File: config.mk
export PLATFORM = ihp-sg13g2
export DESIGN_NAME = mcycle_unit
export DESIGN_NICKNAME = d
export VERILOG_FILES = /design/src/rtl/mcycle_unit_pkg.sv /design/src/rtl/mcycle_unit_div_step.sv /design/src/rtl/mcycle_unit.sv
export SDC_FILE = /design/constraint.sdc
export NUM_CORES = 1
export LEC_CHECK = 0
export BUFFER_PORTS_ARGS = -buffer_cell sg13g2_buf_2
export CORE_MARGIN = 22
export CORE_UTILIZATION = 28
export CTS_BUF_LIST = sg13g2_buf_4 sg13g2_buf_8
export DETAILED_ROUTE_END_ITERATION = 16
export PLACE_DENSITY = 0.5
export SYNTH_ARGS = -nofsm -noshare
export SYNTH_HDL_FRONTEND = slang
export SYNTH_SLANG_ARGS = --single-unit
File: constraint.sdc
create_clock -name CLK -period 3 [get_ports CLK]
set_input_delay 0.15 -clock CLK [delete_from_list [all_inputs] [get_ports CLK]]
set_output_delay 0.15 -clock CLK [all_outputs]
set_load 0.01 [all_outputs]
File: src/rtl/mcycle_unit_pkg.sv
// Shared definitions for the multi-cycle multiply/divide unit: op encodings,
// state encodings and the default operand width.
package mcycle_unit_pkg;
   localparam int DEFAULT_WIDTH = 32;

   localparam logic MCYCLE_MUL = 1'b0;
   localparam logic MCYCLE_DIV = 1'b1;

   typedef enum logic [1:0] {
      S_IDLE = 2'd0,
      S_MUL  = 2'd1,
      S_DIV  = 2'd2,
      S_DONE = 2'd3
   } state_t;
endpackage

File: src/rtl/mcycle_unit_div_step.sv
// One combinational restoring-division step: shift in the next dividend bit,
// subtract the divisor when it fits and emit the quotient bit.
module mcycle_unit_div_step #(
   parameter int WIDTH = 32
) (
   input  logic [WIDTH-1:0] rem,
   input  logic             msb,
   input  logic [WIDTH-1:0] divisor,
   output logic [WIDTH-1:0] rem_nx,
   output logic             qbit
);
   logic [WIDTH:0] shifted;

   // Compare at WIDTH+1 bits so divisors with the top bit set still work;
   // when the subtract happens the difference always fits in WIDTH bits.
   assign shifted = {rem, msb};
   assign qbit    = (shifted >= {1'b0, divisor});
   assign rem_nx  = qbit ? (shifted[WIDTH-1:0] - divisor) : shifted[WIDTH-1:0];
endmodule

File: src/rtl/mcycle_unit.sv
// Iterative unsigned multiply / restoring divide with pipeline stall (Busy).
// The divide datapath is present only when MCYCLE_DIV_EN is defined.
module mcycle_unit
   import mcycle_unit_pkg::*;
#(
   parameter int WIDTH = DEFAULT_WIDTH
) (
   input  logic             CLK,
   input  logic             RESET,
   input  logic             Start,
   input  logic             MCycleOp,
   input  logic [WIDTH-1:0] Operand1,
   input  logic [WIDTH-1:0] Operand2,
   output logic [WIDTH-1:0] Result1,
   output logic [WIDTH-1:0] Result2,
   output logic             Busy
);
   localparam int CW = $clog2(WIDTH);
   localparam logic [CW-1:0] LAST = CW'(WIDTH - 1);

   state_t             state;
   logic [CW-1:0]      cnt;
   logic [WIDTH-1:0]   opa;      // multiplicand, or dividend shifting into quotient
   logic [2*WIDTH-1:0] acc;      // {partial product, remaining multiplier bits}
   logic [WIDTH:0]     sum;
   logic [2*WIDTH-1:0] acc_nx;

   assign Busy = (state == S_IDLE && Start) || state == S_MUL || state == S_DIV;

   assign sum    = {1'b0, acc[2*WIDTH-1:WIDTH]} + {1'b0, (acc[0] ? opa : '0)};
   assign acc_nx = {sum, acc[WIDTH-1:1]};

`ifdef MCYCLE_DIV_EN
   logic [WIDTH-1:0] opb;
   logic [WIDTH-1:0] rem;
   logic [WIDTH-1:0] rem_nx;
   logic             qbit;

   mcycle_unit_div_step #(.WIDTH(WIDTH)) u_div_step (
      .rem     (rem),
      .msb     (opa[WIDTH-1]),
      .divisor (opb),
      .rem_nx  (rem_nx),
      .qbit    (qbit)
   );
`endif

   always_ff @(posedge CLK or posedge RESET) begin
      if (RESET) begin
         state   <= S_IDLE;
         cnt     <= '0;
         opa     <= '0;
         acc     <= '0;
         Result1 <= '0;
         Result2 <= '0;
`ifdef MCYCLE_DIV_EN
         opb     <= '0;
         rem     <= '0;
`endif
      end else begin
         case (state)
            S_IDLE: if (Start) begin
               cnt <= '0;
               opa <= Operand1;
               acc <= {{WIDTH{1'b0}}, Operand2};
`ifdef MCYCLE_DIV_EN
               opb <= Operand2;
               rem <= '0;
`endif
               if (MCycleOp == MCYCLE_MUL) begin
                  state <= S_MUL;
               end else begin
`ifdef MCYCLE_DIV_EN
                  state   <= S_DIV;
`else
                  Result1 <= '0;
                  Result2 <= '0;
                  state   <= S_DONE;
`endif
               end
            end
            S_MUL: begin
               acc <= acc_nx;
               if (cnt == LAST) begin
                  Result1 <= acc_nx[WIDTH-1:0];
                  Result2 <= acc_nx[2*WIDTH-1:WIDTH];
                  state   <= S_DONE;
               end else begin
                  cnt <= cnt + CW'(1);
               end
            end
`ifdef MCYCLE_DIV_EN
            S_DIV: begin
               rem <= rem_nx;
               opa <= {opa[WIDTH-2:0], qbit};
               if (cnt == LAST) begin
                  Result1 <= {opa[WIDTH-2:0], qbit};
                  Result2 <= rem_nx;
                  state   <= S_DONE;
               end else begin
                  cnt <= cnt + CW'(1);
               end
            end
`endif
            S_DONE: state <= S_IDLE;
            default: state <= S_IDLE;
         endcase
      end
   end
endmodule
==> impl_metrics.prom, run 1 <==
# TYPE chip_impl_metric gauge
chip_impl_info{name="run_status",value="finished with violations"} 1
chip_impl_info{name="failed_checks",value="fanout limit"} 1
chip_impl_metric{name="synth_fp_nets",unit=""} 1205
chip_impl_metric{name="area_used_by_multi_input_combinational_logic",unit="um2"} 8110
chip_impl_metric{name="fin_tns_setup",unit="ns"} 0
chip_impl_metric{name="floorplan.tapcells",unit=""} 0
chip_impl_metric{name="clkLatencyLatePin",unit="ns"} 0.31
chip_impl_metric{name="grt_pass1_wl",unit="um"} 60600
chip_impl_metric{name="clk_transition_reported_paths",unit="ns"} 0.03
chip_impl_metric{name="initial_utilization",unit="%"} 28.3
chip_impl_metric{name="critical_path_depth",unit=""} 15
chip_impl_metric{name="ir_worst_vdd",unit="uV"} 8550
chip_impl_metric{name="cts_made_buffers",unit=""} 49
chip_impl_metric{name="synth_warnings",unit=""} 1
chip_impl_metric{name="grt_remaining_overflow",unit=""} 0
chip_impl_metric{name="fanout_violations",unit=""} 1
chip_impl_info{name="most_congested_layer_reported_by_global_routing",value="Metal2"} 1
chip_impl_metric{name="final_critical_path_setup_slack",unit="ns"} 0.334
chip_impl_metric{name="final.setup_skew",unit="ns"} 0.00687
chip_impl_info{name="clock_tree_from_tritoncts",value="done"} 1
chip_impl_metric{name="clock_power_share",unit="%"} 17.6
chip_impl_metric{name="total_switching_power",unit="uW"} 3520
chip_impl_metric{name="detailroute.via_count",unit=""} 8427
chip_impl_info{name="worst_r2r_endpoint",value="Result2[30]"} 1
chip_impl_metric{name="yosys.cell_types.count",unit=""} 38
chip_impl_metric{name="clock_path_buffers",unit=""} 3
chip_impl_metric{name="worst-r2r-cell-count",unit=""} 15
chip_impl_metric{name="drt.antenna.violating_nets",unit=""} 0
chip_impl_metric{name="synth.cell_area",unit="um2"} 17800
chip_impl_metric{name="worst-r2r-setup-slack",unit="ns"} 0.33
chip_impl_metric{name="metal2_usage",unit="%"} 14.6
chip_impl_metric{name="power",unit="uW"} 10800
chip_impl_metric{name="place_ws",unit="ns"} 0.137
chip_impl_metric{name="max_freq",unit="MHz"} 375
chip_impl_metric{name="vias_per_cell",unit=""} 6.22
chip_impl_info{name="critical_path.startpoint_type",value="flop"} 1
chip_impl_metric{name="finalSetupViolations",unit=""} 0
chip_impl_metric{name="drv_cap",unit=""} 0
chip_impl_metric{name="layout_cell_share_with_drive_strength_beyond_1",unit="%"} 14.5
chip_impl_metric{name="post-route-period-util",unit="%"} 88.9
chip_impl_metric{name="power.combinational.fraction",unit="%"} 36.1
chip_impl_metric{name="std_cell_rows",unit=""} 66
chip_impl_metric{name="grt_pass1_vias",unit=""} 8728
chip_impl_metric{name="grt_start_max_net_pins",unit=""} 17
chip_impl_metric{name="post_drt_wl_per_cell",unit="um"} 29.4
chip_impl_metric{name="hpwl",unit="um"} 31300
chip_impl_metric{name="antenna_found_initial",unit=""} 0
chip_impl_metric{name="tightestPinTransition",unit="ns"} 0.416
chip_impl_metric{name="yosysSeqAreaShare",unit="%"} 46.0
chip_impl_metric{name="dr.first_iter.drc_count",unit=""} 371
chip_impl_metric{name="synth_area_per_cell",unit="um2"} 15.7
chip_impl_info{name="critPathKind",value="reg2reg"} 1
chip_impl_metric{name="fillers",unit=""} 4227
chip_impl_metric{name="drc",unit=""} 0
chip_impl_metric{name="drtPass1Iterations",unit=""} 5
chip_impl_metric{name="internal_power",unit="uW"} 7320
chip_impl_metric{name="die_area",unit="um2"} 87700
chip_impl_metric{name="groute.layer.metal3.usage",unit="%"} 9.52
chip_impl_info{name="critical_path.endpoint",value="Result2[30]"} 1
chip_impl_metric{name="finalCoreUtilization",unit="%"} 32.0
chip_impl_metric{name="globalplace.congestion",unit=""} 0.511
chip_impl_metric{name="route.metal3.wl",unit="um"} 17700
chip_impl_metric{name="die_height",unit="um"} 296
chip_impl_metric{name="p_per_area",unit="nW/um2"} 539
chip_impl_metric{name="grtUsageTotal",unit="%"} 5.89
chip_impl_metric{name="numClockSinks",unit=""} 167
chip_impl_metric{name="critPathRequiredTime",unit="ns"} 3.18
chip_impl_info{name="crit_top_cell",value="sg13g2_a221oi_1"} 1
chip_impl_info{name="grt_setup_unrepaired",value="no"} 1
chip_impl_metric{name="swShare",unit="%"} 32.5
chip_impl_info{name="hold_path_class",value="in2reg"} 1
chip_impl_metric{name="design.core.area",unit="um2"} 62900
chip_impl_metric{name="routed-wl-metal4",unit="um"} 616
chip_impl_info{name="crit_start",value="acc[0]"} 1
chip_impl_metric{name="top_level_ports",unit=""} 133
chip_impl_metric{name="slew_viol_final",unit=""} 0
chip_impl_metric{name="finalNetCount",unit=""} 1417
chip_impl_info{name="critical_path.top_delay_family",value="compound AO/OA/AOI/OAI gates"} 1
chip_impl_info{name="r2r-start",value="acc[0]"} 1
chip_impl_metric{name="max-slew-margin-rel",unit="%"} 83.4
chip_impl_metric{name="global_route.usage.metal4",unit="%"} 0
chip_impl_metric{name="layout_area_growth_over_synthesis",unit="%"} 13.0
chip_impl_metric{name="cts-resized-gates",unit=""} 0
chip_impl_info{name="timing.critical_path.slowest_stage_cell",value="sg13g2_dfrbpq_1"} 1
chip_impl_metric{name="post_synth_inst_count",unit=""} 1137
chip_impl_metric{name="seq_pwr_share",unit="%"} 46.3
chip_impl_info{name="synth_top_flop_cell",value="sg13g2_dfrbpq_1"} 1
chip_impl_metric{name="critical_path_arrival",unit="ns"} 2.84
chip_impl_metric{name="port_buffers",unit=""} 132
chip_impl_metric{name="hold_vio_cnt_final",unit=""} 0
chip_impl_metric{name="synth_seq_cells",unit=""} 167
chip_impl_metric{name="critPathMaxStageDelay",unit="ns"} 0.29
chip_impl_info{name="cp_cell_sequence",value="buf_1 > o21ai_1 > nor2_1 > a21o_1 > nand4_1 > a221oi_1 > buf_2 > a221oi_1 > or3_1 > a221oi_1 > a221oi_1 > and2_1 > a221oi_1 > a21oi_2 > o21ai_1"} 1
chip_impl_metric{name="ant_cells",unit=""} 0
chip_impl_metric{name="sequential_cell_area_in_the_final_layout",unit="um2"} 8180
chip_impl_metric{name="crit_path_max_fanout",unit=""} 8
chip_impl_metric{name="routed_length_on_metal2",unit="um"} 21500
chip_impl_info{name="end_kind",value="flop"} 1
chip_impl_metric{name="cts-htree-levels",unit=""} 5
chip_impl_info{name="cts_root_buf",value="sg13g2_buf_8"} 1
chip_impl_metric{name="wirelength",unit="um"} 39800
chip_impl_metric{name="die_x",unit="um"} 296
chip_impl_metric{name="final_period_minus_worst_setup_slack",unit="ns"} 2.67
chip_impl_metric{name="p_leak",unit="uW"} 2.76
chip_impl_metric{name="path_buf_inv",unit=""} 2
power groups by stage:
stage | clock (uW) | sequential (uW) | combinational (uW)
2_1_floorplan | 0 | 4790 | 3170
3_3_place_gp | 0 | 5050 | 3930
3_5_place_dp | 0 | 5060 | 3940
4_1_cts | 1940 | 5040 | 3960
5_1_grt | 2040 | 5130 | 4400
6_report | 1900 | 5020 | 3910
stage by stage:
stage | instance area [um2] | instances | hold slack, ns
finish | 20100 | 1354 | 0.0334
global route | 20100 | 1354 | 0.00207
CTS | 19900 | 1339 | 0.00239
detailed placement | 18700 | 1283 | 0.277
global placement | 18700 | 1283 | 0.274
floorplan | 17800 | 1137 | 0.263
area by class of cell:
class	count	area share [%]
flip-flops and latches	167	40.7
multi-input cells	808	40.3
clock buffers	49	5.75
repair buffers	272	11.7
clock inverters	7	0.189
inverters	51	1.42
per-layer routing:
layer   part of all wire, %  vias up
Metal1                    -     4415
Metal2                   54     3900
Metal3                   44      110
Metal4                  1.5        2
Metal5               0.0075        -
layout by cell type (no fill, tap or decap), drive strengths merged:
master | Yosys | routed
and4 | 2 | 2
and2 | 17 | 17
inv | 51 | 58
nand3b | 4 | 4
a21o | 60 | 60
nor2b | 23 | 23
nand4 | 8 | 8
nor2 | 51 | 51
xor2 | 18 | 18
nand2b | 12 | 12
nor3 | 24 | 24
nand2 | 181 | 181
xnor2 | 41 | 41
a21oi | 79 | 79
o21ai | 137 | 137
or3 | 4 | 4
dlygate4sd3 | 0 | 14
or2 | 9 | 9
a22oi | 32 | 32
dfrbpq | 167 | 167
a221oi | 17 | 17
buf | 111 | 307
nand3 | 38 | 38
mux2 | 43 | 43
nor4 | 1 | 1
and3 | 7 | 7
repair_timing:
| item | 4_1_cts | 5_1_grt |
|---|---|---|
| hold buffers | 0 | 14 |
| endpoints found under the setup margin | 0 | 7 |
| setup buffers | 0 | 1 |
| endpoints found under the hold margin | 0 | 14 |
kinds of logic (layout without fill, tap and decap cells):
| logic type | count (synthesis) | count (layout) | share of synthesized area [%] |
|---|---|---|---|
| buffers and inverters | 162 | 379 | 8.48 |
| multiplexers | 43 | 43 | 4.39 |
| flip-flops | 167 | 167 | 46.0 |
| AND/OR/NAND/NOR | 381 | 381 | 17.6 |
| AO/OA/AOI/OAI | 325 | 325 | 18.7 |
| XOR/XNOR | 59 | 59 | 4.81 |
cells in the mapped netlist, types with 32 or more instances:
cell             count  area (um2)
sg13g2_a21o_1       60         762
sg13g2_a21oi_1      77         699
sg13g2_a22oi_1      32         347
sg13g2_buf_1        68         494
sg13g2_dfrbpq_1    167        8180
sg13g2_inv_1        50         272
sg13g2_mux2_1       42         762
sg13g2_nand2_1     180        1310
sg13g2_nand3_1      38         345
sg13g2_nor2_1       50         363
sg13g2_o21ai_1     137        1240
sg13g2_xnor2_1      41         595
sequential cells by signal, summed over array words and instances, names as in the netlist:
name and count:
Result2 32, state 2, opa 32, Result1 32, acc 64, cnt 5
worst min path at each step:
stage	from	to	slack, ns	cells past startpoint
finish	Operand1[21]	opa[21]	0.03	2
floorplan	acc[31]	acc[31]	0.26	2
global placement	Result2[17]	Result2[17]	0.27	2
global route	Operand1[21]	opa[21]	0.002	2
detailed placement	acc[31]	acc[31]	0.28	2
CTS	Operand1[4]	opa[4]	0.002	2
(Power assumes the default switching activity.)
==> run 2: changes to the inputs <==
--- a/config.mk
+++ b/config.mk
@@ -5,12 +5,12 @@
 export SDC_FILE = /design/constraint.sdc
 export NUM_CORES = 1
 export LEC_CHECK = 0
-export BUFFER_PORTS_ARGS = -buffer_cell sg13g2_buf_2
 export CORE_MARGIN = 22
 export CORE_UTILIZATION = 28
 export CTS_BUF_LIST = sg13g2_buf_4 sg13g2_buf_8
 export DETAILED_ROUTE_END_ITERATION = 16
-export PLACE_DENSITY = 0.5
+export DONT_BUFFER_PORTS = 1
+export PLACE_DENSITY = 0.48
 export SYNTH_ARGS = -nofsm -noshare
 export SYNTH_HDL_FRONTEND = slang
 export SYNTH_SLANG_ARGS = --single-unit
==> run 2 against run 1 <==
Net effect: the flow still finishes with violations (fanout limit); worst setup slack gained 0.0062 ns; fmax grew 0.23%; combinational power shrank 8.4%; first-iteration DRC count shrank 26%; clock skew grew 0.0027 ns; via count shrank 4.8%; die area is the same; final area shrank 3.8%; global-route usage is essentially flat; sequential power grew 3%; wire length shrank 0.58%; clock power is essentially flat; critical endpoint unchanged; largest power group unchanged.
==> impl_metrics.prom, run 2 (synthesized netlist as in run 1, its figures left out) <==
# TYPE chip_impl_metric gauge
chip_impl_metric{name="worst-r2r-cell-count",unit=""} 16
chip_impl_info{name="grt_setup_unrepaired",value="no"} 1
chip_impl_metric{name="die_x",unit="um"} 296
chip_impl_metric{name="slew_viol_final",unit=""} 0
chip_impl_info{name="crit_start",value="acc[0]"} 1
chip_impl_metric{name="globalplace.congestion",unit=""} 0.503
chip_impl_info{name="clock_tree_from_tritoncts",value="done"} 1
chip_impl_metric{name="drt.antenna.violating_nets",unit=""} 0
chip_impl_metric{name="internal_power",unit="uW"} 7150
chip_impl_metric{name="final_critical_path_setup_slack",unit="ns"} 0.340
chip_impl_metric{name="grt_start_max_net_pins",unit=""} 17
chip_impl_metric{name="std_cell_rows",unit=""} 66
chip_impl_metric{name="swShare",unit="%"} 33.0
chip_impl_metric{name="die_height",unit="um"} 296
chip_impl_metric{name="post_drt_wl_per_cell",unit="um"} 31.7
chip_impl_metric{name="layout_cell_share_with_drive_strength_beyond_1",unit="%"} 5.53
chip_impl_metric{name="grt_remaining_overflow",unit=""} 0
chip_impl_metric{name="finalSetupViolations",unit=""} 0
chip_impl_metric{name="seq_pwr_share",unit="%"} 48.4
chip_impl_info{name="critical_path.endpoint",value="Result2[30]"} 1
chip_impl_info{name="final_common_cell",value="sg13g2_nand2_1"} 1
chip_impl_metric{name="final_period_minus_worst_setup_slack",unit="ns"} 2.66
chip_impl_metric{name="ant_cells",unit=""} 0
chip_impl_metric{name="sequential_cell_area_in_the_final_layout",unit="um2"} 8180
chip_impl_metric{name="detailroute.via_count",unit=""} 8025
chip_impl_metric{name="floorplan.tapcells",unit=""} 0
chip_impl_metric{name="tightestPinTransition",unit="ns"} 0.354
chip_impl_metric{name="critical_path_arrival",unit="ns"} 2.84
chip_impl_metric{name="drc",unit=""} 0
chip_impl_metric{name="dr.first_iter.drc_count",unit=""} 275
chip_impl_metric{name="clock_power_share",unit="%"} 18.0
chip_impl_metric{name="layout_area_growth_over_synthesis",unit="%"} 8.66
chip_impl_metric{name="clock_path_buffers",unit=""} 3
chip_impl_metric{name="top_level_ports",unit=""} 133
chip_impl_metric{name="fanout_violations",unit=""} 1
chip_impl_metric{name="numClockSinks",unit=""} 167
chip_impl_metric{name="max_freq",unit="MHz"} 376
chip_impl_metric{name="grt_pass1_wl",unit="um"} 59900
chip_impl_info{name="critical_path.startpoint_type",value="flop"} 1
chip_impl_metric{name="fillers",unit=""} 4255
chip_impl_metric{name="antenna_found_initial",unit=""} 1
chip_impl_metric{name="drtPass1Iterations",unit=""} 4
chip_impl_metric{name="max-slew-margin-rel",unit="%"} 85.9
chip_impl_metric{name="fin_area",unit="um2"} 19300
chip_impl_metric{name="critPathRequiredTime",unit="ns"} 3.18
chip_impl_metric{name="hpwl",unit="um"} 30700
chip_impl_metric{name="p_leak",unit="uW"} 2.80
chip_impl_metric{name="placement.cell_area",unit="um2"} 17500
chip_impl_metric{name="flip_flop_count_of_the_largest_register_all_copies_and_words_added",unit=""} 64
chip_impl_info{name="r2r-start",value="acc[0]"} 1
chip_impl_info{name="leading_cell_types_in_the_layout_fill_and_taps_excluded",value="180 x sg13g2_nand2_1, 167 x sg13g2_dfrbpq_1, 137 x sg13g2_o21ai_1"} 1
chip_impl_info{name="critPathKind",value="reg2reg"} 1
chip_impl_metric{name="grt_pass1_vias",unit=""} 8477
chip_impl_metric{name="p_per_area",unit="nW/um2"} 552
chip_impl_metric{name="crit_path_max_fanout",unit=""} 8
chip_impl_metric{name="power.combinational.fraction",unit="%"} 33.6
chip_impl_metric{name="design.core.area",unit="um2"} 62900
chip_impl_metric{name="die_area",unit="um2"} 87700
chip_impl_metric{name="place_ws",unit="ns"} 0.250
chip_impl_info{name="end_kind",value="flop"} 1
chip_impl_metric{name="port_buffers",unit=""} 0
chip_impl_metric{name="hold_vio_cnt_final",unit=""} 0
chip_impl_metric{name="worst-r2r-setup-slack",unit="ns"} 0.34
chip_impl_info{name="cts_root_buf",value="sg13g2_buf_8"} 1
chip_impl_info{name="failed_checks",value="fanout limit"} 1
chip_impl_metric{name="clk_transition_reported_paths",unit="ns"} 0.03
chip_impl_metric{name="total_switching_power",unit="uW"} 3520
chip_impl_metric{name="fin_tns_setup",unit="ns"} 0
chip_impl_info{name="hold_path_class",value="in2reg"} 1
chip_impl_metric{name="drv_cap",unit=""} 0
chip_impl_metric{name="cts_made_buffers",unit=""} 49
chip_impl_metric{name="area_used_by_multi_input_combinational_logic",unit="um2"} 8110
chip_impl_metric{name="grtUsageTotal",unit="%"} 5.90
chip_impl_metric{name="ir_worst_vdd",unit="uV"} 8080
chip_impl_metric{name="wirelength",unit="um"} 39600
chip_impl_metric{name="clkLatencyLatePin",unit="ns"} 0.31
chip_impl_metric{name="final.setup_skew",unit="ns"} 0.00956
chip_impl_info{name="run_status",value="finished with violations"} 1
chip_impl_info{name="worst_hold_startpoint",value="Operand2[12]"} 1
chip_impl_metric{name="initial_utilization",unit="%"} 28.3
chip_impl_metric{name="post-route-period-util",unit="%"} 88.7
chip_impl_metric{name="vias_per_cell",unit=""} 6.43
chip_impl_metric{name="cts-htree-levels",unit=""} 5
chip_impl_info{name="worst_r2r_endpoint",value="Result2[30]"} 1
chip_impl_info{name="max_flop_register",value="acc"} 1
chip_impl_metric{name="finalNetCount",unit=""} 1311
==> run 2: layout make-up <==
type / instances / area share, %
repair buffers: 166 / 8.13
inverters: 51 / 1.47
multi-input cells: 808 / 41.9
clock inverters: 7 / 0.197
clock buffers: 49 / 5.98
flip-flops and latches: 167 / 42.3
==> run 2: power by group through the flow <==
stage               clock, uW  sequential, uW  combinational (uW)
floorplan                   0            4790                3170
global placement            0            5220                3550
detailed placement          0            5220                3560
CTS                      1970            5200                3610
global route             2060            5300                4040
finish                   1930            5170                3580
==> run 2: worst max-delay path, cell delays in order, from the launching register on <==
cell	delay, ns
sg13g2_dfrbpq_1	0.28
sg13g2_buf_2	0.18
sg13g2_buf_1	0.17
sg13g2_buf_2	0.16
sg13g2_a21oi_1	0.10
sg13g2_nand2b_1	0.11
sg13g2_o21ai_1	0.06
sg13g2_and2_1	0.12
sg13g2_and4_1	0.19
sg13g2_a221oi_1	0.09
sg13g2_or3_1	0.19
sg13g2_a221oi_1	0.25
sg13g2_a221oi_1	0.15
sg13g2_and2_1	0.12
sg13g2_a221oi_1	0.16
sg13g2_a21oi_2	0.10
sg13g2_o21ai_1	0.09
==> run 2: layer usage <==
metal   global-route usage (%)  up-vias  wire length (um)
Metal4                       0        0               504
Metal5                       0        -                 0
Metal1                       -     4203                 -
Metal3                    9.46       70             17400
Metal2                    14.7     3752             21700
==> run 2: worst min path at each step <==
stage               slack, ns  endpoint  depth (start not counted)
global route            0.002   acc[14]                          3
floorplan                0.26   acc[31]                          2
CTS                    0.0006   acc[14]                          3
detailed placement       0.28   acc[31]                          2
finish                   0.04   acc[12]                          3
global placement         0.28   acc[31]                          2
==> run 2: repair_timing <==
action | 4_1_cts | 5_1_grt
hold buffers | 39 | 0
setup endpoints to repair | 0 | 2
gates resized for setup | 0 | 1
setup buffers | 0 | 2
hold endpoints to repair | 39 | 0
==> run 2: through the flow <==
stage               util (%)  cells  hold WS (ns)  total power, uW
floorplan                  -   1137         0.263             7960
global placement        27.8   1151         0.277             8770
detailed placement      27.8   1151         0.277             8780
CTS                     30.7   1246      0.000551            10800
global route            30.8   1248       0.00164            11400
finish                  30.8   1248        0.0363            10700
==> run 3: changes to the inputs <==
--- a/config.mk
+++ b/config.mk
@@ -6,11 +6,12 @@
 export NUM_CORES = 1
 export LEC_CHECK = 0
 export CORE_MARGIN = 22
-export CORE_UTILIZATION = 28
+export CORE_UTILIZATION = 58
 export CTS_BUF_LIST = sg13g2_buf_4 sg13g2_buf_8
 export DETAILED_ROUTE_END_ITERATION = 16
 export DONT_BUFFER_PORTS = 1
-export PLACE_DENSITY = 0.48
+export PLACE_DENSITY = 0.83
+export REMOVE_ABC_BUFFERS = 1
 export SYNTH_ARGS = -nofsm -noshare
 export SYNTH_HDL_FRONTEND = slang
 export SYNTH_SLANG_ARGS = --single-unit
==> run 3 against run 2 <==
Net effect: combinational power decreased by 2%; first-iteration DRC count rose by 64%; via count increased by 1.0%; die area shrank 45%; the flow still finishes with violations (fanout limit).
==> impl_metrics.prom, run 3 (synthesized netlist as in run 1, its figures left out) <==
# TYPE chip_impl_metric gauge
chip_impl_metric{name="finalNetCount",unit=""} 1303
chip_impl_metric{name="fanout_violations",unit=""} 1
chip_impl_info{name="critPathKind",value="reg2reg"} 1
chip_impl_metric{name="flip_flop_count_of_the_largest_register_all_copies_and_words_added",unit=""} 64
chip_impl_metric{name="final_critical_path_setup_slack",unit="ns"} 0.265
chip_impl_metric{name="non_filler_instances",unit=""} 1240
chip_impl_info{name="end_kind",value="flop"} 1
chip_impl_metric{name="ant_cells",unit=""} 0
chip_impl_metric{name="p_leak",unit="uW"} 0.806
chip_impl_metric{name="critPathRequiredTime",unit="ns"} 3.17
chip_impl_metric{name="globalplace.congestion",unit=""} 0.533
chip_impl_metric{name="drv_cap",unit=""} 0
chip_impl_metric{name="power",unit="uW"} 10500
chip_impl_metric{name="antenna_found_initial",unit=""} 0
chip_impl_metric{name="design.core.area",unit="um2"} 30400
chip_impl_metric{name="floorplan.tapcells",unit=""} 0
chip_impl_metric{name="drtPass1Iterations",unit=""} 4
chip_impl_metric{name="drt.antenna.violating_nets",unit=""} 0
chip_impl_metric{name="routed-wl-metal4",unit="um"} 1190
chip_impl_metric{name="final.setup_skew",unit="ns"} 0.00860
chip_impl_metric{name="cts-htree-levels",unit=""} 5
chip_impl_info{name="max_flop_register",value="acc"} 1
chip_impl_metric{name="post-route-period-util",unit="%"} 91.2
chip_impl_metric{name="hold_vio_cnt_final",unit=""} 0
chip_impl_metric{name="port_buffers",unit=""} 0
chip_impl_metric{name="die_height",unit="um"} 219
chip_impl_metric{name="finalSetupViolations",unit=""} 0
chip_impl_info{name="clock_tree_from_tritoncts",value="done"} 1
chip_impl_metric{name="layout_area_growth_over_synthesis",unit="%"} 7.94
chip_impl_metric{name="die_area",unit="um2"} 48000
chip_impl_info{name="grt_setup_unrepaired",value="no"} 1
chip_impl_metric{name="wirelength",unit="um"} 33900
chip_impl_metric{name="numClockSinks",unit=""} 167
chip_impl_metric{name="p_per_area",unit="nW/um2"} 547
chip_impl_metric{name="detailroute.via_count",unit=""} 8106
chip_impl_metric{name="cts_made_buffers",unit=""} 49
chip_impl_metric{name="grtUsageTotal",unit="%"} 9.39
chip_impl_metric{name="die_x",unit="um"} 219
chip_impl_metric{name="worst_hold_slack",unit="ns"} 0.0382
chip_impl_metric{name="tightestPinTransition",unit="ns"} 0.433
chip_impl_metric{name="slew_viol_final",unit=""} 0
chip_impl_info{name="leading_cell_types_in_the_layout_fill_and_taps_excluded",value="180 x sg13g2_nand2_1, 167 x sg13g2_dfrbpq_1, 137 x sg13g2_o21ai_1"} 1
chip_impl_info{name="run_status",value="finished with violations"} 1
chip_impl_info{name="cts_root_buf",value="sg13g2_buf_8"} 1
chip_impl_metric{name="grt_pass1_vias",unit=""} 8054
chip_impl_metric{name="worst-r2r-setup-slack",unit="ns"} 0.26
chip_impl_metric{name="post_drt_wl_per_cell",unit="um"} 27.4
chip_impl_metric{name="layout_cell_share_with_drive_strength_beyond_1",unit="%"} 4.92
chip_impl_metric{name="fillers",unit=""} 1556
chip_impl_metric{name="clkLatencyLatePin",unit="ns"} 0.30
chip_impl_metric{name="cts_setup_buffers",unit=""} 0
chip_impl_metric{name="fin_tns_setup",unit="ns"} 0
chip_impl_metric{name="sequential_cell_area_in_the_final_layout",unit="um2"} 8180
chip_impl_info{name="final_common_cell",value="sg13g2_nand2_1"} 1
chip_impl_metric{name="drc",unit=""} 0
chip_impl_metric{name="vias_per_cell",unit=""} 6.54
chip_impl_info{name="hold_path_class",value="in2reg"} 1
chip_impl_metric{name="route.metal3.wl",unit="um"} 14400
chip_impl_metric{name="dr.first_iter.drc_count",unit=""} 450
chip_impl_metric{name="std_cell_rows",unit=""} 46
chip_impl_metric{name="grt_remaining_overflow",unit=""} 0
chip_impl_metric{name="routed_length_on_metal2",unit="um"} 18300
chip_impl_metric{name="final_period_minus_worst_setup_slack",unit="ns"} 2.74
chip_impl_info{name="critical_path.startpoint_type",value="flop"} 1
chip_impl_metric{name="max-slew-margin-rel",unit="%"} 82.7
chip_impl_metric{name="grt_pass1_wl",unit="um"} 53300
chip_impl_metric{name="place_ws",unit="ns"} 0.315
chip_impl_info{name="failed_checks",value="fanout limit"} 1
chip_impl_metric{name="initial_utilization",unit="%"} 58.6
chip_impl_metric{name="max_freq",unit="MHz"} 366
chip_impl_metric{name="place.detailed.instances",unit=""} 1151
chip_impl_metric{name="hpwl",unit="um"} 26400
chip_impl_metric{name="grt_start_max_net_pins",unit=""} 17
chip_impl_metric{name="critical_path_arrival",unit="ns"} 2.90
chip_impl_metric{name="crit_path_max_fanout",unit=""} 7
chip_impl_metric{name="clk_transition_reported_paths",unit="ns"} 0.03
chip_impl_metric{name="top_level_ports",unit=""} 133
chip_impl_metric{name="clock_path_buffers",unit=""} 3
chip_impl_metric{name="area_used_by_multi_input_combinational_logic",unit="um2"} 8110
chip_impl_metric{name="ir_worst_vdd",unit="uV"} 7940
run 3: cell types whose count changed in the layout (fill, tap and decap cells not counted):
| cell | previous run | this run |
|---|---|---|
| sg13g2_buf_2 | 7 | 0 |
| sg13g2_dlygate4sd3_1 | 39 | 33 |
| sg13g2_buf_1 | 120 | 125 |
| sg13g2_inv_1 | 56 | 57 |
| sg13g2_inv_2 | 1 | 0 |
run 3: final cells by class:
| type | count | area share, % |
|---|---|---|
| flip-flops and latches | 167 | 42.6 |
| multi-input cells | 808 | 42.2 |
| inverters | 51 | 1.47 |
| repair buffers | 158 | 7.53 |
| clock buffers | 49 | 6.02 |
| clock inverters | 7 | 0.198 |
run 3: repair_timing:
item | in CTS | in global routing
hold buffers | 33 | 0
hold endpoints to repair | 33 | 0
resized for setup | 0 | 0
endpoints found under the setup margin | 0 | 1
run 3: worst paths after layout:
kind	start	endpoint	cells past startpoint
min	Operand2[11]	acc[11]	3
max reg2reg	acc[0]	Result2[30]	14
min reg2reg	acc[31]	acc[31]	2
min in group asynchronous	RESET	Result1[29]	1
max	acc[0]	Result2[30]	14
max in group asynchronous	RESET	opa[6]	5
run 3: metrics by stage:
stage,cell area [um2],util [%]
floorplan,16600,-
global placement,17500,57.5
detailed placement,17500,57.5
CTS,19200,63.2
global route,19200,63.2
finish,19200,63.2
run 3: critical path: stages (launching register included):
cell and delay [ns]:
sg13g2_dfrbpq_1 0.26, sg13g2_buf_1 0.18, sg13g2_a21oi_1 0.12, sg13g2_a221oi_1 0.14, sg13g2_and2_1 0.12, sg13g2_nand4_1 0.15, sg13g2_a221oi_1 0.37, sg13g2_a221oi_1 0.16
sg13g2_or3_1 0.19, sg13g2_a221oi_1 0.27, sg13g2_a221oi_1 0.17, sg13g2_and2_1 0.12, sg13g2_a221oi_1 0.16, sg13g2_a21oi_2 0.10, sg13g2_o21ai_1 0.08
run 3: metal layers:
layer	part of all wire (%)	GRT usage, %	vias to the layer above
Metal1	-	-	4190
Metal2	54	24.8	3711
Metal3	42	14.0	202
Metal4	3.5	0	3
Metal5	0.021	0	-
run 3: power breakdown:
| group | switching, uW | internal, uW |
|---|---|---|
| Clock | 662 | 1200 |
| Sequential | 683 | 4450 |
| Combinational | 2010 | 1490 |
| Total | 3360 | 7140 |
